File: src/rtl/logic_gate_pkg.sv
// ----------------------------------------------------------------------------
// logic_gate_pkg
// Shared definitions for the logic_gate_array pipeline.
//   OP_W  : width of the opcode field carried with every transaction
//   op_e  : opcode encoding for the two-operand bitwise lane function
// ----------------------------------------------------------------------------
package logic_gate_pkg;

    localparam int OP_W = 3;

    typedef enum logic [OP_W-1:0] {
        OP_AND  = 3'd0,
        OP_OR   = 3'd1,
        OP_NAND = 3'd2,
        OP_NOR  = 3'd3,
        OP_XOR  = 3'd4,
        OP_XNOR = 3'd5,
        OP_NOT  = 3'd6,   // ~x1, x2 ignored
        OP_PASS = 3'd7    // x1, x2 ignored
    } op_e;

endpackage

File: src/rtl/logic_gate_lane.sv
// ----------------------------------------------------------------------------
// logic_gate_lane
// Combinational WIDTH-bit bitwise logic for one lane.
//   op : opcode selecting the function
//   en : lane enable; a disabled lane always produces zero
//   x1 : operand 1
//   x2 : operand 2
//   y  : result
// ----------------------------------------------------------------------------
module logic_gate_lane
    import logic_gate_pkg::*;
#(
    parameter int WIDTH = 8
) (
    input  op_e              op,
    input  logic             en,
    input  logic [WIDTH-1:0] x1,
    input  logic [WIDTH-1:0] x2,
    output logic [WIDTH-1:0] y
);

    always_comb begin
        y = '0;
        // The enable is applied after the function so that inverting
        // opcodes (NAND/NOR/XNOR/NOT) cannot leak ones out of a masked lane.
        if (en) begin
            case (op)
                OP_AND:  y = x1 & x2;
                OP_OR:   y = x1 | x2;
                OP_NAND: y = ~(x1 & x2);
                OP_NOR:  y = ~(x1 | x2);
                OP_XOR:  y = x1 ^ x2;
                OP_XNOR: y = ~(x1 ^ x2);
                OP_NOT:  y = ~x1;
                OP_PASS: y = x1;
                default: y = '0;
            endcase
        end
    end

endmodule

File: src/rtl/logic_gate_array.sv
// ----------------------------------------------------------------------------
// logic_gate_array
// CHANNELS independent lanes of WIDTH-bit bitwise logic behind a two-stage
// valid/ready pipeline, plus a wrapping count of completed output handshakes.
//   clock     : single clock, all state on the rising edge
//   reset     : asynchronous active-low reset
//   in_valid  : input transaction valid
//   in_ready  : pipeline can accept an input this cycle
//   in_op     : opcode (logic_gate_pkg::op_e encoding)
//   in_mask   : per-lane enable, bit c gates lane c
//   in_x1     : operand 1, lane c at [c*WIDTH +: WIDTH]
//   in_x2     : operand 2, same packing
//   out_valid : result valid
//   out_ready : downstream accepts the result
//   out_y     : result, same packing
//   out_op    : opcode that produced out_y
//   txn_count : output handshakes since reset, modulo 2^COUNT_W
// ----------------------------------------------------------------------------
module logic_gate_array
    import logic_gate_pkg::*;
#(
    parameter int WIDTH    = 8,
    parameter int CHANNELS = 4,
    parameter int COUNT_W  = 16
) (
    input  logic                      clock,
    input  logic                      reset,
    input  logic                      in_valid,
    output logic                      in_ready,
    input  logic [OP_W-1:0]           in_op,
    input  logic [CHANNELS-1:0]       in_mask,
    input  logic [CHANNELS*WIDTH-1:0] in_x1,
    input  logic [CHANNELS*WIDTH-1:0] in_x2,
    output logic                      out_valid,
    input  logic                      out_ready,
    output logic [CHANNELS*WIDTH-1:0] out_y,
    output logic [OP_W-1:0]           out_op,
    output logic [COUNT_W-1:0]        txn_count
);

    localparam int DATA_W = CHANNELS * WIDTH;

    // Stage 0: raw operands as accepted from the source
    logic                s0_valid_reg;
    op_e                 s0_op_reg;
    logic [CHANNELS-1:0] s0_mask_reg;
    logic [DATA_W-1:0]   s0_x1_reg;
    logic [DATA_W-1:0]   s0_x2_reg;

    // Stage 1: computed result, drives the outputs directly
    logic                s1_valid_reg;
    op_e                 s1_op_reg;
    logic [DATA_W-1:0]   s1_y_reg;

    logic [COUNT_W-1:0]  count_reg;

    logic                s0_ready;
    logic                s1_ready;
    logic                out_fire;
    logic [DATA_W-1:0]   lane_y;

    // ------------------------------------------------------------------
    // Ready chain. Each stage can take new data when it is empty or when
    // the stage after it is consuming its current contents, so S1 drains
    // and refills in the same cycle without a bubble.
    // ------------------------------------------------------------------
    assign s1_ready = !s1_valid_reg || out_ready;
    assign s0_ready = !s0_valid_reg || s1_ready;
    assign in_ready = s0_ready;
    assign out_fire = s1_valid_reg && out_ready;

    // ------------------------------------------------------------------
    // Lane logic sits between S0 and S1
    // ------------------------------------------------------------------
    generate
        for (genvar gi = 0; gi < CHANNELS; gi++) begin : g_lane
            logic_gate_lane #(
                .WIDTH (WIDTH)
            ) u_lane (
                .op (s0_op_reg),
                .en (s0_mask_reg[gi]),
                .x1 (s0_x1_reg[gi*WIDTH +: WIDTH]),
                .x2 (s0_x2_reg[gi*WIDTH +: WIDTH]),
                .y  (lane_y[gi*WIDTH +: WIDTH])
            );
        end
    endgenerate

    // ------------------------------------------------------------------
    // Stage 0 registers. While S0 can advance, its valid simply follows
    // in_valid, so a source dropping in_valid without a handshake is fine.
    // Payload only loads on a real handshake to keep toggling down.
    // ------------------------------------------------------------------
    always_ff @(posedge clock or negedge reset) begin
        if (!reset) begin
            s0_valid_reg <= 1'b0;
            s0_op_reg    <= OP_AND;
            s0_mask_reg  <= '0;
            s0_x1_reg    <= '0;
            s0_x2_reg    <= '0;
        end else if (s0_ready) begin
            s0_valid_reg <= in_valid;
            if (in_valid) begin
                s0_op_reg   <= op_e'(in_op);
                s0_mask_reg <= in_mask;
                s0_x1_reg   <= in_x1;
                s0_x2_reg   <= in_x2;
            end
        end
    end

    // ------------------------------------------------------------------
    // Stage 1 registers. Result and opcode only change when a new item
    // moves in, so they stay stable while stalled and keep the last value
    // when the pipeline runs empty.
    // ------------------------------------------------------------------
    always_ff @(posedge clock or negedge reset) begin
        if (!reset) begin
            s1_valid_reg <= 1'b0;
            s1_op_reg    <= OP_AND;
            s1_y_reg     <= '0;
        end else if (s1_ready) begin
            s1_valid_reg <= s0_valid_reg;
            if (s0_valid_reg) begin
                s1_op_reg <= s0_op_reg;
                s1_y_reg  <= lane_y;
            end
        end
    end

    // ------------------------------------------------------------------
    // Completed-transaction counter, wraps silently
    // ------------------------------------------------------------------
    always_ff @(posedge clock or negedge reset) begin
        if (!reset) begin
            count_reg <= '0;
        end else if (out_fire) begin
            count_reg <= count_reg + 1'b1;
        end
    end

    assign out_valid = s1_valid_reg;
    assign out_y     = s1_y_reg;
    assign out_op    = s1_op_reg;
    assign txn_count = count_reg;

endmodule

File: config.mk
export PLATFORM = ihp-sg13g2
export DESIGN_NAME = logic_gate_array
export DESIGN_NICKNAME = d
export VERILOG_FILES = /design/src/rtl/logic_gate_pkg.sv /design/src/rtl/logic_gate_lane.sv /design/src/rtl/logic_gate_array.sv
export SDC_FILE = /design/constraint.sdc
export NUM_CORES = 1
export LEC_CHECK = 0
export BUFFER_PORTS_ARGS = -buffer_cell sg13g2_buf_1
export CAP_MARGIN = 25
export CELL_PAD_IN_SITES_DETAIL_PLACEMENT = 1
export CELL_PAD_IN_SITES_GLOBAL_PLACEMENT = 1
export CORE_MARGIN = 35
export CORE_UTILIZATION = 42
export CTS_CLUSTER_SIZE = 7
export DETAILED_ROUTE_END_ITERATION = 12
export GPL_TIMING_DRIVEN = 0
export HOLD_SLACK_MARGIN = 0.08
export PLACE_DENSITY_LB_ADDON = 0.08
export SLEW_MARGIN = 0
export SYNTH_ARGS = -nofsm -noshare
export SYNTH_HDL_FRONTEND = slang
export SYNTH_SLANG_ARGS = --single-unit
File: constraint.sdc
create_clock -name clock -period 1 [get_ports clock]
set_input_delay 0 -clock clock [delete_from_list [all_inputs] [get_ports clock]]
set_output_delay 0 -clock clock [all_outputs]
set_load 0.02 [all_outputs]
# == After elaboration in Yosys (flattened, before gate mapping) ==
# Cells that the tools add are included.
# Widths: inputs -> output; s select.
# op_classes
addsub,1
eq_ne,7
mux,8
n_bitwise,28
reduce_logical,8
# ops
op,n
$pmux 8 s8,4
$not 8->8,16
$and 8x8->8,4
$mux 8,4
$or 8x8->8,4
$xor 8x8->8,4
$add 16x1->16 const B,1
$eq 3x3->1 const B,4
$eq 3x2->1 const B,2
$reduce_and 2->1,2
$eq 3x1->1 const B,1
$logic_not 3->1,1
$logic_not 1->1,2
$logic_or 1x1->1,2
$logic_and 1x1->1,1
# totals
reg_bits,124
inputBits,75
out_inout_bits,53
wordCells,61

# == Longest topological paths before layout ==
# Gate-level depths: netlist (run 1).
# logic_depth
depth_word,4
mapped_depth,8
mapped_depth_nobuf,5

# == Modules after synthesis ==
# Synthesis (run 1) repeated with hierarchy kept, for this count alone.
# unflattened
hier_cells,836
area_unflattened_um2,14110.3
# modules_own_cells
mod,n_inst,cells_per_inst,area_per_inst_um2,seq_area_each_um2
logic_gate_array,1,288,8609.3,6074.6
logic_gate_lane,4,137,1375.2,0.0

# == Worst setup path after synthesis (run 1) ==
# OpenSTA, ideal clock, no wires.
# synth_path
path_type,reg-to-reg
start,register s1_valid_reg (netlist: out_valid)
end,register count_reg[12] (netlist: txn_count[12])
setup_ps,125
arrival_time_ps,1102
required_ps,875
setup_slack_ps,-227
path_stages_with_launch,8
n_path_buf,2
synth_period_minus_slack_ps,1227
cell_sequence,dfrbpq_1 -> buf_8 -> and4_1 -> and3_2 -> and4_1 -> buf_8 -> nand3_1 -> xnor2_1
# synth_via
elab_chain_len,1
# synth_lines
element,line,rtl
start: declaration,logic_gate_array.sv:51,logic s1_valid_reg;
start signal: assignment,logic_gate_array.sv:123,s1_valid_reg <= s0_valid_reg;
$logic_and 1x1->1,logic_gate_array.sv:70,assign out_fire = s1_valid_reg && out_ready;
end signal: assignment,logic_gate_array.sv:138,count_reg <= count_reg + 1'b1;
end: declaration,logic_gate_array.sv:55,logic [COUNT_W-1:0] count_reg;
# No other way between the ends.
# A chain may end at the register's enable or synchronous reset.

# == Worst setup path in the final report (run 1) ==
# layout_path
start,register s0_op_reg[0]
end,register s1_y_reg[27] (netlist: out_y[27])
# layout_via
elab_chain_len,3
elab_cells_between_ends,10
classes_between,eq/ne: 7; mux: 2; reduce/logical: 1
# layout_lines
element,line,rtl
start: declaration,logic_gate_array.sv:45,op_e s0_op_reg;
start signal: assignment,logic_gate_array.sv:104,s0_op_reg <= op_e'(in_op);
$eq 3x3->1 (tied with other cells),logic_gate_lane.sv:27,case (op)
$pmux 8 s8 (*),logic_gate_lane.sv:27,
$mux 8 (*),logic_gate_lane.sv:26,if (en) begin
end signal: assignment,logic_gate_array.sv:126,s1_y_reg <= lane_y;
end: declaration,logic_gate_array.sv:53,logic [DATA_W-1:0] s1_y_reg;
# Every way passes the cells marked *; elsewhere a longest branch is shown, timed or not.

==> qor.csv, run 1 <==
metric,value,unit
run_status,"complete, but fails checks",
violations,"fanout limit, setup timing",
cpMaxStageDelayCell,dfrbpq_2,
syn_to_final_growth,51.95,%
avgRoutedWirePerCell,37.87,µm
syn_inst,862,
path_max_fanout,7,
wirelength,47030,µm
cellLeakagePower,0.8000,µW
start_util,0.4293,
p_per_area,997.5,nW/µm²
clock_path_buffers,3,
synth_seq_area_share,0.4402,
synthTopCellsByArea,"dfrbpq_1 (44%), mux2_1 (9.3%), o21ai_1 (8.3%)",
root_buffer,buf_8,
postLayoutSetupSlackWorst,-295.8,ps
pre_cts_ws,-686.8,ps
gr-max-usage-layer,Metal2,
avgViaCountPerCell,6.605,
p_int,15490,µW
cp_data_required_time,1240,ps
yosys-top-cells-count,"o21ai_1 (127), dfrbpq_1 (124), buf_1 (86)",
grt_max_degree,17,
critical-path-top-delay-family,compound AO/OA/AOI/OAI gates,
cp-end-kind,register,
initialDrtViolationCount,511,
clock_latency,370,ps
drv_fanout,1,
avgSynthCellArea,16.01,µm²
maxCapViolations,0,
clock_sinks,124,
period_minus_slack,1296,ps
drive_gt1_frac,0.1844,
worst-setup-path-type,reg -> reg,
seq_power_share,0.391,
drcViolationCount,0,
finalCritPeriodShare,1.296,
use_metal4,0.001853,
skew,11.84,ps
start_kind,register,
tapCellCount,0,
grt_use_metal3,0.1419,
first_pass_iters,4,
clkTransAtPathRegs,30,ps
io_pins,128,
core_area,32150,µm²
grt_first_pass_wirelength,65220,µm
final_cells,1242,
dieArea,63130,µm²
crit_chain,and2_2 -> buf_16 -> buf_16 -> buf_16 -> buf_8 -> a22oi_1 -> nand2b_1 -> a221oi_1 -> o21ai_1,
worstPathArrival,1530,ps
die_x,251.3,µm
rsz0062_at_grt,true,
place_congestion,0.5172,
switching_share,0.2596,
grt.overflow.total,0,
yosysMostFrequentCell,o21ai_1,
synth_top_cell_area_share,0.4402,
p_sw,5431,µW
worst_pin_slew,285.2,ps
cts_tree,done,
hold_viol,0,
place_hpwl,30200,µm
fmax,0.7717,GHz
synth-seq-cells,124,
fin_nets,1314,
num_antenna_cells,0,
p_comb_frac,0.283,
crit_buf_inv,4,
hp-class,in -> async,
yosys_warnings,1,
h-tree-depth,5,
pwr-share-clk,0.326,
port_buffers,127,
setup_viol,111,
drv_slew,0,
synth-main-ff-cell,dfrbpq_1,
dp.cells,1065,
slowest_delay,230,ps
max-vdd-ir-drop,17.70,mV
use_metal2,0.2313,
vias,8204,
syn_area,13800,µm²
first_global_vias,8357,
cpMostUsedCell,buf_16,
cts_made_buffers,49,
detail-route-antenna-nets,0,
synth_top_area_cell,dfrbpq_1,
synth_nets,937,
row_count,47,
dieHeight,251.3,µm
antenna_found_initial,0,
grt.total_usage,0.09143,
max_slew_margin,0.8863,
synth_cell_types,30,
holdWs,123.1,ps
==> cell usage in the layout (no fill, tap or decap), drive strengths merged <==
cell type    instances
nor2b                7
and2                34
a21o                34
nand2b              32
nor2                31
nor3                64
o21ai              127
nand3                5
and4                 2
and3                 2
a22oi               28
a221oi              32
dlygate4sd3         74
nor4                 2
xor2                 4
inv                 11
xnor2               43
nand3b               1
a21oi               36
or2                  4
buf                423
mux2                71
dfrbpq             124
nand4                4
nand2               47
==> logic make-up (layout without fill, tap and decap cells) <==
| kind of cell | after synthesis | after routing | synth area share |
|---|---|---|---|
| buffers and inverters | 128 | 508 | 0.07547 |
| DFF | 124 | 124 | 0.4402 |
| and+or+nand+nor | 235 | 235 | 0.1474 |
| xor gates and xnor gates | 47 | 47 | 0.04944 |
| muxes | 71 | 71 | 0.09335 |
| AOI/OAI and AO/OA | 257 | 257 | 0.1941 |
==> worst reg2reg max path: stages, from the launching register on <==
cell and delay, ps:
dfrbpq_2 230, and2_2 130, buf_16 90, buf_16 70
buf_16 70, buf_8 70, a22oi_1 90, nand2b_1 90
a221oi_1 220, o21ai_1 110
==> timing repair <==
action,in CTS,in global routing
setup buffers,52,24
pin swaps,50,60
gates cloned,0,0
gates resized for setup,228,112
hold endpoints to repair,80,0
hold buffers,74,0
endpoints found under the setup margin,111,118
==> cell type report <==
type,count,area (µm²)
plain buffers,108,1257
clock buffers,50,1511
clock inverters,4,21.77
fillers,1917,11180
inverters,7,47.17
multi-input cells,610,6815
flip-flops and latches,124,6093
repair buffers,339,5224
==> per-layer routing <==
layer   wire (µm)  up-vias  part of all wire
Metal5          0        -                 0
Metal3      19620      286              0.42
Metal4       2024        0             0.043
Metal1          -     3877                 -
Metal2      25390     4041              0.54
==> power by group through the flow <==
stage	registers, µW	logic [µW]	clock network, µW
after global placement	8200	4010	0
after global routing	8240	6360	7110
after detailed placement	8150	4280	0
after floorplan	8370	2550	0
final	8180	5930	6810
after CTS	8140	5340	6810
==> worst paths after layout <==
kind | end | start | cells past startpoint | slack (ps)
max in group asynchronous | s0_x1_reg[22] | reset | 4 | 330
hold / removal | s0_x2_reg[31] | reset | 2 | 120
min in group clock | s0_x1_reg[23] | in_x1[23] | 3 | 180
setup / recovery | out_y[27] | s0_op_reg[0] | 9 | -300
hold reg to reg | txn_count[15] | txn_count[15] | 1 | 260
setup reg to reg | out_y[27] | s0_op_reg[0] | 9 | -300
==> through the flow <==
| step | power (µW) | setup TNS (ps) | area [µm²] | util |
|---|---|---|---|---|
| floorplan | 10920 | -8007 | 13990 | - |
| global placement | 12200 | -292710 | 14910 | 0.4637 |
| detailed placement | 12430 | -38660 | 15460 | 0.4809 |
| CTS | 20290 | -9569 | 20190 | 0.6279 |
| global route | 21710 | -24970 | 20970 | 0.6522 |
| finish | 20920 | -15250 | 20970 | 0.6522 |
No activity file was read; power rests on OpenSTA's default activity.
==> inputs of run 2 (changes only) <==
--- a/config.mk
+++ b/config.mk
@@ -16,7 +16,9 @@
 export GPL_TIMING_DRIVEN = 0
 export HOLD_SLACK_MARGIN = 0.08
 export PLACE_DENSITY_LB_ADDON = 0.08
+export SKIP_CTS_REPAIR_TIMING = 1
 export SLEW_MARGIN = 0
 export SYNTH_ARGS = -nofsm -noshare
 export SYNTH_HDL_FRONTEND = slang
+export SYNTH_HIERARCHICAL = 1
 export SYNTH_SLANG_ARGS = --single-unit
==> qor.csv, run 2 <==
metric,value,unit,change
io_pins,128,,unchanged
yosys-top-cells-count,"dfrbpq_1 (124), o21ai_1 (120), mux2_1 (106)",,
dr_wl_metal3,17750,µm,-9.6%
wl_metal2,23830,µm,-6.1%
use_metal2,0.1905,,-0.04077
synth-seq-cells,124,,unchanged
clkTransAtPathRegs,20,ps,about the same
cpMaxStageDelayCell,dfrbpq_2,,
first_pass_iters,4,,unchanged
dieHeight,253.3,µm,+0.81%
worstPathArrival,1570,ps,+40 ps
start_kind,register,,
crit_start,s0_op_reg[0],,
gr-max-usage-layer,Metal2,,
avgRoutedWirePerCell,34.64,µm,-8.5%
cts_made_buffers,49,,unchanged
vias,7832,,-4.5%
synthTopCellsByArea,"dfrbpq_1 (43%), mux2_1 (14%), o21ai_1 (7.7%)",,
yosys_warnings,7,,+6
cts_tree,done,,
cp-end-kind,register,,
holdWs,86.41,ps,-36.65 ps
avgViaCountPerCell,6.373,,-3.5%
syn_area,14110,µm²,+2.2%
drv_fanout,1,,unchanged
yosysMostFrequentCell,dfrbpq_1,,
row_count,47,,unchanged
final_common_cell,buf_1,,
final_cell_mix,"buf_1 (199), o21ai_1 (120), dfrbpq_1 (114), mux2_1 (106), buf_8 (87)",,
core_area,32490,µm²,+1.1%
cellLeakagePower,0.8010,µW,+0.12%
port_buffers,127,,unchanged
total_power,21510,µW,+2.8%
cp_data_required_time,1250,ps,about the same
skew,5.697,ps,-6.148 ps
pre_cts_ws,-739.4,ps,-52.62 ps
crit_buf_inv,3,,-1
slowest_delay,240,ps,about the same
dieArea,64160,µm²,+1.6%
r2r_slack,-320,ps,-20 ps
fmax,0.7587,GHz,-1.7%
setup_viol,90,,-19%
avgSynthCellArea,16.88,µm²,+5.4%
grt.overflow.total,0,,unchanged
drive_gt1_frac,0.2050,,+0.02066
grt.total_usage,0.07599,,-0.01543
violations,"fanout limit, setup timing",,
place_congestion,0.5241,,+1.3%
p_per_area,1004,nW/µm²,+0.69%
finalCritPeriodShare,1.318,,+0.02226
syn_inst,836,,-3.0%
run_status,"complete, but fails checks",,
rsz0062_at_grt,true,,
cpMostUsedCell,buf_8,,
clock_sinks,124,,unchanged
h-tree-depth,5,,unchanged
worst_pin_slew,269.0,ps,-16.15 ps
r2r-end,out_y[26],,
first_global_vias,7342,,-12%
start_util,0.4343,,+0.005043
drv_slew,0,,unchanged
period_minus_slack,1318,ps,+22.26 ps
grt_first_pass_wirelength,56270,µm,-14%
timing.rr.start,s0_op_reg[0],,
initialDrtViolationCount,433,,-15%
routed-wl-metal4,998,µm,-51%
crit_chain,buf_8 -> buf_8 -> and2_1 -> buf_4 -> a21oi_1 -> o21ai_1 -> a221oi_1 -> nor2_1 -> mux2_1,,
synth_cell_types,28,,-6.7%
fin_nets,1299,,-1.1%
synth_seq_area_share,0.4305,,-0.009703
grt_use_metal3,0.1197,,-0.02215
die_x,253.3,µm,+0.81%
root_buffer,buf_8,,
path_max_fanout,8,,+1
clock_path_buffers,3,,unchanged
synth_top_cell_area_share,0.4305,,-0.009703
reg2reg_depth,9,,unchanged
max_slew_margin,0.8927,,+0.006441
maxCapViolations,0,,unchanged
postLayoutSetupSlackWorst,-318.1,ps,-22.26 ps
num_antenna_cells,0,,unchanged
tapCellCount,0,,unchanged
critical-path-top-delay-family,compound AO/OA/AOI/OAI gates,,
synth-main-ff-cell,dfrbpq_1,,
hold_viol,0,,unchanged
place_hpwl,28430,µm,-5.9%
synth_nets,911,,-2.8%
hp-class,in -> async,,
antenna_found_initial,0,,unchanged
drcViolationCount,0,,unchanged
clock_latency,370,ps,about the same
syn_to_final_growth,51.75,%,
grt_max_degree,17,,unchanged
detail-route-antenna-nets,0,,unchanged
synth_top_area_cell,dfrbpq_1,,
wirelength,42570,µm,-9.5%
max-vdd-ir-drop,14.06,mV,-21%
use_metal4,0.0008557,,-0.0009977
worst-setup-path-type,reg -> reg,,
run 2: changes by cell type after synthesis, moves of 5 or more:
cell / previous run / this run
a21oi_1: 36 / 68
mux2_1: 71 / 106
nand2b_1: 32 / 7
buf_2: 29 / 12
buf_1: 86 / 12
nand2_1: 47 / 13
nor2b_1: 7 / 12
buf_4: 3 / 16
a21o_1: 34 / 28
a22oi_1: 28 / 8
o21ai_1: 127 / 120
nor2_1: 31 / 62
inv_1: 6 / 37
buf_8: 3 / 16
run 2: cells by family (layout without fill, tap and decap cells):
kind of cell,after synthesis,after routing,share of synthesized area
AND/OR/NAND/NOR,209,209,0.1294
AO/OA/AOI/OAI,256,256,0.1851
buffers and inverters,97,490,0.07342
XOR/XNOR,44,44,0.04526
multiplexers,106,106,0.1363
flip-flops,124,124,0.4305
run 2: routing by layer:
metal	vias to the layer above	share of wire
Metal5	-	0
Metal4	0	0.023
Metal1	3879	-
Metal2	3794	0.56
Metal3	159	0.42
run 2: per-stage QoR:
step           cell area [µm²]  utilization  instances  TNS [ps]
2_1_floorplan            14470            -        836     -4586
3_3_place_gp             15400       0.4738        963   -285900
3_5_place_dp             15900       0.4895       1033    -44410
4_1_cts                  17450       0.5371       1089    -40710
5_1_grt                  21410       0.6591       1229    -16180
6_report                 21410       0.6591       1229    -10140
run 2: how the worst max path moves through the flow:
stage	end	slack, ps	cells after the start
finish	out_y[26]	-320	9
global route	out_y[26]	-410	9
CTS	out_y[20]	-750	10
detailed placement	out_y[20]	-740	10
global placement	s0_x1_reg[20]	-2280	1
floorplan	txn_count[15]	-80	4
run 2: area by class of cell:
cell class,instances,area (µm²)
buffer,54,1537
clock buffer,52,1526
clock inverter,4,21.77
fill,1905,11080
inverter,41,248.6
multi-input combinational,615,7316
sequential,124,6093
timing repair buffer,339,4672
run 2: worst register-to-register path: cells and delay by family (launching register included):
kind / cells / stage delay [ps]
AOI/OAI and AO/OA: 3 / 380
buffers and inverters: 3 / 300
DFF: 1 / 240
muxes: 1 / 120
and+or+nand+nor: 2 / 160
run 2: where the power goes:
group	internal [µW]	switching, µW
registers	7960	807
clock network	4780	2020
logic	3250	2690
==> inputs of run 3 (changes only) <==
--- a/config.mk
+++ b/config.mk
@@ -10,7 +10,7 @@
 export CELL_PAD_IN_SITES_DETAIL_PLACEMENT = 1
 export CELL_PAD_IN_SITES_GLOBAL_PLACEMENT = 1
 export CORE_MARGIN = 35
-export CORE_UTILIZATION = 42
+export CORE_UTILIZATION = 45
 export CTS_CLUSTER_SIZE = 7
 export DETAILED_ROUTE_END_ITERATION = 12
 export GPL_TIMING_DRIVEN = 0
==> constraint.sdc (replaced) <==
create_clock -name clock -period 1.66 [get_ports clock]
set_input_delay 0 -clock clock [delete_from_list [all_inputs] [get_ports clock]]
set_output_delay 0 -clock clock [all_outputs]
set_load 0.02 [all_outputs]
==> qor.csv, run 3 (synthesized netlist as in run 2, its figures left out) <==
metric,value,unit,change
run_status,"complete, but fails checks",,
violations,fanout limit,,
rsz0062_at_grt,false,,
p_int,8892,µW,-44%
root_buffer,buf_8,,
cellLeakagePower,0.8116,µW,+1.3%
io_pins,128,,unchanged
dp.cells,1033,,unchanged
place_congestion,0.5381,,+2.7%
period_minus_slack,1561,ps,+243.3 ps
grt_first_pass_wirelength,56280,µm,about the same
detail-route-antenna-nets,0,,unchanged
cts_tree,done,,
maxCapViolations,0,,unchanged
r2r_slack,100,ps,+420 ps
dieHeight,247.1,µm,-2.5%
drcViolationCount,0,,unchanged
dieArea,61050,µm²,-4.8%
setup_viol,0,,-100%
critical-path-top-delay-family,buffers and inverters,,
worst_pin_slew,351.2,ps,+82.19 ps
tapCellCount,0,,unchanged
seq_power_share,0.440,,+0.033
clkTransAtPathRegs,30,ps,about the same
path_max_fanout,8,,unchanged
nFillCells,1975,,+3.7%
num_antenna_cells,0,,unchanged
switching_share,0.2533,,-0.003317
slowest_delay,260,ps,+20 ps
grt.total_usage,0.07972,,+0.003726
avgViaCountPerCell,6.433,,+0.94%
start_kind,register,,
initialDrtViolationCount,401,,-7.4%
drive_gt1_frac,0.1138,,-0.09125
cpMaxStageDelayCell,dfrbpq_2,,
crit_buf_inv,5,,+2
grt.overflow.total,0,,unchanged
hp-class,in -> async,,
cp-end-kind,register,,
hold_viol,0,,unchanged
grt_max_degree,17,,unchanged
first_global_vias,7500,,+2.2%
fin_nets,1233,,-5.1%
finalCritPeriodShare,0.9406,,-0.3775
final_common_cell,buf_1,,
p_sw,3017,µW,-45%
final_cells,1160,,-5.6%
fin_util,0.5965,,-0.06261
p_comb_frac,0.222,,-0.054
crit_chain,buf_8 -> buf_8 -> buf_2 -> buf_4 -> buf_1 -> o21ai_1 -> a221oi_1 -> nor2_1 -> mux2_1,,
p_per_area,650.1,nW/µm²,-35%
place_hpwl,28650,µm,+0.78%
clock_sinks,124,,unchanged
avgRoutedWirePerCell,33.41,µm,-3.5%
max-vdd-ir-drop,12.26,mV,-13%
max_slew_margin,0.8599,,-0.03278
pwr-share-clk,0.338,,+0.021
clock_latency,380,ps,about the same
clock_path_buffers,3,,unchanged
final_cell_mix,"buf_1 (187), dfrbpq_1 (121), o21ai_1 (120), mux2_1 (106), dlygate4sd3_1 (74)",,
h-tree-depth,5,,unchanged
vias,7462,,-4.7%
syn_to_final_growth,29.83,%,
die_x,247.1,µm,-2.5%
drv_fanout,1,,unchanged
worst-setup-path-type,reg -> reg,,
finalSetupTns,0,ps,+10140 ps
fmax,0.6404,GHz,-16%
skew,11.96,ps,+6.261 ps
row_count,46,,-2.1%
core_area,30710,µm²,-5.5%
wirelength,38760,µm,-9.0%
start_util,0.4594,,+0.02512
first_pass_iters,5,,+1
worstPathArrival,1810,ps,+240 ps
cp_data_required_time,1910,ps,+660 ps
cts_made_buffers,49,,unchanged
antenna_found_initial,0,,unchanged
cpMostUsedCell,buf_8,,
drv_slew,0,,unchanged
port_buffers,127,,unchanged
==> run 3: cell count changes in the layout (fill, tap and decap cells not counted), sizes merged <==
cell / previous run / this run
buf: 370 / 302
dlygate4sd3: 75 / 74
==> run 3: metal layers <==
layer / up-vias / GRT usage / routed length [µm]
Metal4: 0 / 0.002156 / 1319
Metal2: 3543 / 0.2005 / 20740
Metal1: 3719 / - / -
Metal5: - / 0 / 0
Metal3: 200 / 0.1241 / 16700
==> run 3: cell type report <==
| cell class | instances | area [µm²] | area share |
|---|---|---|---|
| timing repair buffer | 271 | 2678 | 0.1462 |
| multi-input combinational | 615 | 7000 | 0.3821 |
| buffer | 56 | 805.6 | 0.04397 |
| inverter | 41 | 230.4 | 0.01258 |
| clock buffer | 49 | 1504 | 0.08210 |
| clock inverter | 4 | 21.77 | 0.001188 |
| sequential | 124 | 6080 | 0.3319 |
==> run 3: worst paths after layout <==
kind,startpoint,endpoint,depth (start not counted)
max in group asynchronous,reset,s0_mask_reg[1],5
setup reg to reg,s0_op_reg[0],out_y[1],9
hold / removal,reset,s0_x2_reg[18],2
min in group clock,in_x1[9],s0_x1_reg[9],3
hold reg to reg,txn_count[15],txn_count[15],1
setup / recovery,s0_op_reg[0],out_y[1],9
==> run 3: per-stage QoR <==
step	power [µW]	setup slack (ps)	area [µm²]	hold slack, ps
floorplan	6846	381.5	14110	96.75
global placement	7580	-1424	15030	168.6
detailed placement	7763	-158.5	15540	176.9
CTS	11810	-172.3	17070	-220.2
global route	12420	1.072	18320	88.29
finish	11910	98.59	18320	91.03
==> run 3: power groups by stage <==
stage / Clock, µW / Combinational (µW) / Sequential [µW]
after floorplan: 0 / 1520 / 5320
after CTS: 4050 / 2530 / 5230
final: 4030 / 2640 / 5240
after global routing: 4220 / 2880 / 5310
after detailed placement: 0 / 2510 / 5250
after global placement: 0 / 2340 / 5240
